`config.mk`:
```
export PLATFORM = ihp-sg13g2
export DESIGN_NAME = md_iter_unit_flat
export DESIGN_NICKNAME = d
export VERILOG_FILES = /design/src/rtl/md_iter_unit_if.sv /design/src/rtl/md_iter_unit.sv /design/src/flat_wrapper.sv
export SDC_FILE = /design/constraint.sdc
export NUM_CORES = 2
export LEC_CHECK = 0
export BUFFER_PORTS_ARGS = -buffer_cell sg13g2_buf_2
export CORE_UTILIZATION = 40
export DETAILED_ROUTE_END_ITERATION = 8
export PLACE_DENSITY_LB_ADDON = 0.2
export SLEW_MARGIN = 10
export SYNTH_ARGS = -nofsm -noshare
export SYNTH_HDL_FRONTEND = slang
export SYNTH_SLANG_ARGS = --single-unit
```
`constraint.sdc`:
```
create_clock -name clk -period 6.7 [get_ports clk]
set_clock_uncertainty 0.2 [all_clocks]
set_input_delay 0.335 -clock clk [delete_from_list [all_inputs] [get_ports clk]]
set_output_delay 0.335 -clock clk [all_outputs]
set_load 0.01 [all_outputs]
```
`src/rtl/md_iter_unit_if.sv`:
```
// Request/response bundle between the core and the RV32M multi-cycle unit.
// The core drives the request (master); md_iter_unit answers (slave).
interface md_iter_unit_if #(
  parameter int unsigned WIDTH = 32
);
  logic             start;
  logic [2:0]       funct3;
  logic [WIDTH-1:0] op1;
  logic [WIDTH-1:0] op2;
  logic             flush;
  logic             busy;
  logic             done;
  logic [WIDTH-1:0] result;
  logic             zero;

  modport master (
    output start, funct3, op1, op2, flush,
    input  busy, done, result, zero
  );

  modport slave (
    input  start, funct3, op1, op2, flush,
    output busy, done, result, zero
  );
endinterface

```
`src/rtl/md_iter_unit.sv`:
```
// RV32M multiply/divide unit: single-cycle multiply, radix-2 restoring divide.
// busy stalls the core while dividing; done pulses once when result is valid.
module md_iter_unit #(
  parameter int unsigned WIDTH = 32
) (
  input  logic            clk,
  input  logic            rst_n,
  md_iter_unit_if.slave   bus
);

  localparam int unsigned CntW = $clog2(WIDTH + 1);

  typedef enum logic [1:0] {StIdle, StDivide, StDone} state_e;

  state_e             state_q, state_d;
  logic [WIDTH-1:0]   result_q, result_d;
  logic [WIDTH:0]     rem_q, rem_d;
  logic [WIDTH-1:0]   quo_q, quo_d;
  logic [WIDTH-1:0]   div_q, div_d;
  logic [CntW-1:0]    cnt_q, cnt_d;
  logic               qneg_q, qneg_d;
  logic               rneg_q, rneg_d;
  logic               is_rem_q, is_rem_d;

  logic               accept;
  logic               is_mul;
  logic               div_zero;
  logic               div_ovf;
  logic               short_op;
  logic               last_iter;
  logic               signed_div;
  logic               neg1, neg2;
  logic [WIDTH-1:0]   abs1, abs2;

  logic [WIDTH:0]     mul_a, mul_b;
  logic [2*WIDTH+1:0] prod;
  logic [WIDTH-1:0]   mul_res;

  logic [WIDTH:0]     rem_shift;
  logic [WIDTH-1:0]   quo_shift;
  logic [WIDTH:0]     trial;
  logic [WIDTH:0]     rem_next;
  logic [WIDTH-1:0]   quo_next;

  // Decode of the request and the cycle-0 operand preprocessing.
  always_comb begin
    accept     = bus.start && !bus.flush && (state_q == StIdle || state_q == StDone);
    is_mul     = !bus.funct3[2];
    signed_div = !bus.funct3[0];
    div_zero   = (bus.op2 == '0);
    div_ovf    = signed_div && (bus.op1 == {1'b1, {(WIDTH-1){1'b0}}}) && (bus.op2 == '1);
    short_op   = is_mul || div_zero || div_ovf;
    neg1       = signed_div && bus.op1[WIDTH-1];
    neg2       = signed_div && bus.op2[WIDTH-1];
    abs1       = neg1 ? (~bus.op1 + 1'b1) : bus.op1;
    abs2       = neg2 ? (~bus.op2 + 1'b1) : bus.op2;
    last_iter  = (cnt_q == CntW'(WIDTH - 1));
  end

  // Operands are sign- or zero-extended to WIDTH+1 bits, then to the full product width, so an
  // unsigned multiply of the extended values yields the correct two's-complement product.
  always_comb begin
    mul_a = {(bus.funct3 == 3'b001 || bus.funct3 == 3'b010) && bus.op1[WIDTH-1], bus.op1};
    mul_b = {(bus.funct3 == 3'b001) && bus.op2[WIDTH-1], bus.op2};
    prod  = {{(WIDTH+1){mul_a[WIDTH]}}, mul_a} * {{(WIDTH+1){mul_b[WIDTH]}}, mul_b};
    mul_res = (bus.funct3[1:0] == 2'b00) ? prod[WIDTH-1:0] : prod[2*WIDTH-1:WIDTH];
  end

  // One restoring step: shift {rem, quo} left, keep the difference when it does not borrow.
  always_comb begin
    rem_shift = {rem_q[WIDTH-1:0], quo_q[WIDTH-1]};
    quo_shift = {quo_q[WIDTH-2:0], 1'b0};
    trial     = rem_shift - {1'b0, div_q};
    rem_next  = trial[WIDTH] ? rem_shift : trial;
    quo_next  = {quo_shift[WIDTH-1:1], !trial[WIDTH]};
  end

  always_ff @(posedge clk or negedge rst_n) begin
    if (!rst_n) begin
      state_q  <= StIdle;
      result_q <= '0;
      rem_q    <= '0;
      quo_q    <= '0;
      div_q    <= '0;
      cnt_q    <= '0;
      qneg_q   <= 1'b0;
      rneg_q   <= 1'b0;
      is_rem_q <= 1'b0;
    end else begin
      state_q  <= state_d;
      result_q <= result_d;
      rem_q    <= rem_d;
      quo_q    <= quo_d;
      div_q    <= div_d;
      cnt_q    <= cnt_d;
      qneg_q   <= qneg_d;
      rneg_q   <= rneg_d;
      is_rem_q <= is_rem_d;
    end
  end

  always_comb begin
    state_d = state_q;
    unique case (state_q)
      StIdle, StDone: begin
        if (accept) begin
          state_d = short_op ? StDone : StDivide;
        end else begin
          state_d = StIdle;
        end
      end
      StDivide: begin
        if (bus.flush) begin
          state_d = StIdle;
        end else if (last_iter) begin
          state_d = StDone;
        end
      end
      default: state_d = StIdle;
    endcase
  end

  always_comb begin
    result_d = result_q;
    rem_d    = rem_q;
    quo_d    = quo_q;
    div_d    = div_q;
    cnt_d    = cnt_q;
    qneg_d   = qneg_q;
    rneg_d   = rneg_q;
    is_rem_d = is_rem_q;
    if (accept) begin
      if (is_mul) begin
        result_d = mul_res;
      end else if (div_zero) begin
        result_d = bus.funct3[1] ? bus.op1 : '1;
      end else if (div_ovf) begin
        result_d = bus.funct3[1] ? '0 : {1'b1, {(WIDTH-1){1'b0}}};
      end else begin
        rem_d    = '0;
        quo_d    = abs1;
        div_d    = abs2;
        cnt_d    = '0;
        qneg_d   = neg1 ^ neg2;
        rneg_d   = neg1;
        is_rem_d = bus.funct3[1];
      end
    end else if (state_q == StDivide && !bus.flush) begin
      rem_d = rem_next;
      quo_d = quo_next;
      cnt_d = cnt_q + 1'b1;
      if (last_iter) begin
        if (is_rem_q) begin
          result_d = rneg_q ? (~rem_next[WIDTH-1:0] + 1'b1) : rem_next[WIDTH-1:0];
        end else begin
          result_d = qneg_q ? (~quo_next + 1'b1) : quo_next;
        end
      end
    end
  end

  always_comb begin
    bus.busy   = (state_q == StDivide);
    bus.done   = (state_q == StDone);
    bus.result = result_q;
    bus.zero   = (result_q == '0);
  end

endmodule

```
`src/flat_wrapper.sv`:
```
// flat-port wrapper written by rule: the top's interface ports become plain ports
module md_iter_unit_flat 
#(
  parameter int unsigned WIDTH = 32
)
  (clk, rst_n, bus_start, bus_funct3, bus_op1, bus_op2, bus_flush, bus_busy, bus_done, bus_result, bus_zero);
  md_iter_unit_if #(.WIDTH(WIDTH)) bus_i ();
  input  logic clk;
  input  logic rst_n;
  input wire logic [$bits(bus_i.start)-1:0] bus_start;
  input wire logic [$bits(bus_i.funct3)-1:0] bus_funct3;
  input wire logic [$bits(bus_i.op1)-1:0] bus_op1;
  input wire logic [$bits(bus_i.op2)-1:0] bus_op2;
  input wire logic [$bits(bus_i.flush)-1:0] bus_flush;
  output wire logic [$bits(bus_i.busy)-1:0] bus_busy;
  output wire logic [$bits(bus_i.done)-1:0] bus_done;
  output wire logic [$bits(bus_i.result)-1:0] bus_result;
  output wire logic [$bits(bus_i.zero)-1:0] bus_zero;
  assign bus_i.start = bus_start;
  assign bus_i.funct3 = bus_funct3;
  assign bus_i.op1 = bus_op1;
  assign bus_i.op2 = bus_op2;
  assign bus_i.flush = bus_flush;
  assign bus_busy = bus_i.busy;
  assign bus_done = bus_i.done;
  assign bus_result = bus_i.result;
  assign bus_zero = bus_i.zero;
  md_iter_unit #(.WIDTH(WIDTH)) u_core (.clk(clk), .rst_n(rst_n), .bus(bus_i));
endmodule
```
Word level (Yosys, flattened, before mapping)
Cells that the tools add are included.

Register bits after elaboration: 139. Logic and storage cells: 97. Bits of input ports: 71.

Eq/ne operators: 12. Muxes and demuxes: 35. Reductions and logical operators: 27. $mul: 1. Add/sub/neg operators: 6. Bitwise gates (word level): 7.

Operator list (count): 32-bit two-way mux (25); 32-bit by 1-bit adder with 32-bit output, second input constant (4); 32-bit inverter (4); 32-bit == test, second input constant (2); 32-bit logical NOT (2); 33-bit by 33-bit multiplier with 64-bit output (1); 33-bit by 32-bit subtractor with 33-bit output (1); 6-bit two-way mux (5); 1-bit logical AND (9); 2-bit two-way mux (4); 4-bit AND reduction (2); 6-bit by 1-bit adder with 6-bit output, second input constant (1); 6-bit by 5-bit == test with 1-bit output, second input constant (1); 2-bit inequality test, second input constant (3); 1-bit logical NOT (4); 2-bit logical NOT (2); 1-bit logical OR (4); 4-bit inequality test, second input constant (1); 2-bit one-hot mux with 2 select lines (1); 2-bit nonzero test (2); 3-bit by 1-bit == test with 1-bit output, second input constant (1); 3-bit by 2-bit == test with 1-bit output, second input constant (1); 3-bit by 2-bit inequality test with 1-bit output, second input constant (1); 3-bit AND reduction (1); other kinds (5) (6).

Longest topological paths before layout
Depth after elaboration: 9. Gate-level depth with buffers: 51. Mapped depth without buffers: 36.

Worst setup path before layout
OpenSTA, ideal clock, no wires.

Path type: register to register. Start point: register u_core.div_q[0]. End point: register u_core.result_q[31], in the netlist u_core.bus.result[31]. Buffers on the path: 14. Library setup time: 0.127 ns. Stages on the path, launching flop included: 51. Data arrival time: 5.236 ns. Period minus slack after synthesis: 5.563 ns. Slack: 1.137 ns. Cell sequence: dfrbpq_1 -> buf_8 -> nor2b_2 -> buf_4 -> a221oi_1 -> o21ai_1 -> a221oi_1 -> o21ai_1 -> a21o_1 -> buf_2 -> a21oi_1 -> a21oi_2 -> a221oi_1 -> o21ai_1 -> buf_2 -> a221oi_1 -> buf_4 -> nor2_1 -> [15 not listed] -> buf_1 -> nor3_1 -> nor2b_2 -> nand2b_1 -> buf_4 -> or3_1 -> buf_4 -> or3_1 -> buf_4 -> or4_1 -> buf_4 -> or3_1 -> or2_1 -> o21ai_1 -> xnor2_1 -> a21o_1 -> a21oi_1 -> a22oi_1.

Word-level cells in the longest chain between the ends: 9.

RTL lines: start, declared (line md_iter_unit.sv:19) `logic [WIDTH-1:0] div_q, div_d;`; start signal, assigned (line md_iter_unit.sv:94) `div_q <= div_d;`; 33-bit by 32-bit subtractor with 33-bit output * (line md_iter_unit.sv:73) `trial = rem_shift - {1'b0, div_q};`; 32-bit two-way mux or 1-bit logical NOT (tied branches) (line md_iter_unit.sv:74, md_iter_unit.sv:75); 32-bit inverter, on equally long branches (line md_iter_unit.sv:154, md_iter_unit.sv:156); 32-bit by 1-bit adder with 32-bit output, on equally long branches (line md_iter_unit.sv:154, md_iter_unit.sv:156); 32-bit two-way mux, on equally long branches (line md_iter_unit.sv:154, md_iter_unit.sv:156); 32-bit two-way mux * (line md_iter_unit.sv:153) `if (is_rem_q) begin`; 32-bit two-way mux * (line md_iter_unit.sv:152) `if (last_iter) begin`; 32-bit two-way mux * (line md_iter_unit.sv:148) `end else if (state_q == StDivide && !bus.flush) begin`; 32-bit two-way mux * (line md_iter_unit.sv:132) `if (accept) begin`; end signal, assigned (line md_iter_unit.sv:91) `result_q <= result_d;`; end, declared (line md_iter_unit.sv:16) `logic [WIDTH-1:0] result_q, result_d;`.

Mark *: on every way between the ends. The rest lies on a longest branch, timed or not. The select of a mux whose other input is x is not followed. A chain may end at the register's enable or synchronous reset.

Final worst setup path
Start point: input bus_op2[0]. End point: register u_core.result_q[25], in the netlist u_core.bus.result[25].

Word-level cells in the longest chain between the ends: 4.

RTL lines: start, declared (line flat_wrapper.sv:13) `input wire logic [$bits(bus_i.op2)-1:0] bus_op2;`; 33-bit by 33-bit multiplier with 64-bit output (tied with other cells) (line md_iter_unit.sv:65) `prod = {{(WIDTH+1){mul_a[WIDTH]}}, mul_a} * {{(WIDTH+1){mul_b[WIDTH]}}, mul_b};`; 32-bit two-way mux (tied with other cells) (line md_iter_unit.sv:66) `mul_res = (bus.funct3[1:0] == 2'b00) ? prod[WIDTH-1:0] : prod[2*WIDTH-1:WIDTH];`; 32-bit two-way mux or 4-bit inequality test (tied branches); 32-bit two-way mux or 3-bit AND reduction (tied branches).

Several ways; a longest one is shown, not always the timed one.

==> impl_metrics.ini <==
[timing]
period_share_pct = 94.0
fmax_ghz = 0.159
finalMaxSlewViolations = 0
slew-limit-headroom_pct = 72.6
drv_fanout = 1
setup_viol = 0
finalHoldViolCount = 0
period_minus_slack_ns = 6.30
worstMarginPinSlew_ns = 0.687

[logic_synthesis]
synth_area_mm2 = 0.122
syn_avg_cell_area_um2 = 10.7
ys_types = 41
synth_nets = 11444
synth_top_cell_by_area = xnor2_1
yosysMostFrequentCell = nand2_1
synth_common_cells = 1,894 x nand2_1, 1,831 x xnor2_1, 1,227 x o21ai_1, 895 x nor2_1, 838 x buf_1
synth_area_leaders = xnor2_1 22%, nand2_1 11%, o21ai_1 9.1%
ys_ff_latch = 139
netlist_instances = 11373
seq_area_frac_synth_pct = 5.58
ys_warn_count = 1
yosys.area.top_type_share_pct = 21.8
yosys_most_used_dff = dfrbpq_1

[global_route]
grt_antenna_before_repair = 6
grt_pass1_vias = 67315
grt_max_degree = 17
overflow = 0
grt_pass1_wl_um = 475000
gr-usage-all-layers_pct = 11.6

[route]
ant_nets = 0
via_count = 72018
first_pass_iters = 5
wl_per_cell_um = 28.5
drt-initial-drc-count = 4505
totalWireLength_um = 324000
via_per_inst = 6.35
drc = 0
metal4_length_um = 17900
routed.top_layer = Metal5
wl_metal2_um = 150000
wl_metal3_um = 155000

[clocking]
cts_hold_buf = 0
numCtsBuffers = 49
cts.sinks = 139
cts_root_buf = buf_16
cts_buffer_depth = 3
clkLatencyLatePin_ns = 0.29
clkSlewWorstSetupHoldPaths_ns = 0.02
cts_tree = built
htree_levels = 5

[job]
max_cap_viol_count = 0

[floorplan]
io_pins = 106
core-area_mm2 = 0.302
die_w_um = 587
initial_core_util_pct = 40.4
taps = 0
die_area_mm2 = 0.345
num_rows = 145
die_y_um = 587

[placement]
port_buffers = 105
gp_congestion = 0.521
dp_hpwl_um = 282000

[finish]
fin_util_pct = 39.7
layout-drive-gt1-share_pct = 4.00
final_nets = 11406
n_fill_cell = 20281
syn_to_final_growth_pct = -1.58

[setup_path]
cp.required_ns = 6.66
worstSetupEndpointType = flip-flop
worstSetupPathType = input port to flip-flop
crit_family = compound AO/OA/AOI/OAI gates
slowest_stage = a221oi_1
cp.arrival_ns = 6.26
path_buf_inv = 9
crit_path_max_incr_delay_ns = 0.30
start_kind = input port
path_max_fanout = 8

[run_status]
status = finished with violations
violations = max-fanout violations

[min_path]
holdCritPathClass = flip-flop to flip-flop
## state kept, by name, indices dropped and copies added (netlist names)
register / flops
u_core.bus.result: 32
u_core.div_q: 32
u_core.quo_q: 32
u_core.rem_q: 32
u_core.cnt_q: 6
u_core.state_q: 2
u_core.is_rem_q: 1
u_core.qneg_q: 1
u_core.rneg_q: 1
## logic make-up (layout without fill, tap and decap cells)
kind of cell           Yosys count  count (layout)  synth area share (%)
flip-flops                     139             139                  5.58
other                            0               2                     0
multiplexers                    52              52                 0.806
XOR/XNOR                      2441            2441                  29.0
buffers and inverters         1678            1649                  13.6
AND/OR/NAND/NOR               4570            4570                  30.9
AO/OA/AOI/OAI                 2493            2493                  20.0
## tightest hold or removal path, delay by kind of cell, from the launching register on
kind,cells,cell delay (ns)
DFF,1,0.17
and+or+nand+nor,1,0.04
AOI/OAI and AO/OA,1,0.04
## per-stage QoR
step | area, um2 | cells | TNS (ns) | hold WS [ns] | worst slack, ns
floorplan | 122000 | 11373 | 0 | 0.0623 | 1.14
CTS | 119000 | 11236 | 0 | 0.0804 | 0.262
finish | 120000 | 11346 | 0 | 0.0829 | 0.400
detailed placement | 117000 | 11176 | -0.0139 | 0.0830 | -0.0139
global route | 120000 | 11344 | -0.193 | 0.0881 | -0.0576
global placement | 117000 | 11175 | 0 | 0.0755 | 0.103
## cells in the final DEF, fill, tap and decap left out, drive strengths merged
cell type and n:
a221oi 89, o21ai 1227, dfrbpq 139, nor2b 167, nor2 898, nand2 1910
nand2b 222, nand3b 30, xor2 610, a21oi 708, or2 277, nand4 188
or4 13, buf 1354, or3 60, nand3 200, and3 64, xnor2 1831
nor3 142, mux2 50, and2 335, a21o 231, mux4 2, a22oi 238
antennanp 2, inv 295, and4 26, nor4 38
## layer usage
layer / global-route usage, % / vias up
Metal3: 20.5 / 2356
Metal4: 0.610 / 45
Metal5: 0.0480 / -
Metal1: - / 36730
Metal2: 25.6 / 32887
## area by class of cell
class	instances	area (um2)	share of cell area, %
antenna	2	10.9	0.00907
sequential	139	6810	5.67
multi-input combinational	9556	98600	82.1
clock inverter	11	59.9	0.0499
inverter	284	1550	1.30
clock buffer	49	2220	1.85
timing repair buffer	1305	10800	8.99
## worst paths after layout
kind	from	to	slack (ns)	cells past startpoint
setup / recovery	bus_op2[0]	u_core.bus.result[25]$_DFFE_PN0P_	0.40	44
hold / removal	u_core.cnt_q[3]$_DFFE_PN0P_	u_core.cnt_q[3]$_DFFE_PN0P_	0.08	2
setup reg to reg	u_core.div_q[0]$_DFFE_PN0P_	u_core.bus.result[31]$_DFFE_PN0P_	0.54	38
hold reg to reg	u_core.cnt_q[3]$_DFFE_PN0P_	u_core.cnt_q[3]$_DFFE_PN0P_	0.08	2
max in group asynchronous	rst_n	u_core.div_q[11]$_DFFE_PN0P_	5.03	6
min in group asynchronous	rst_n	u_core.rem_q[4]$_DFFE_PN0P_	0.09	1
## timing repair
action	4_1_cts	5_1_grt
gates resized for setup	0	30
setup endpoints to repair	0	16
setup buffers	0	108
Power is not shown: default switching activity piles up to over one toggle a cycle in this logic, so the estimate is an artifact.
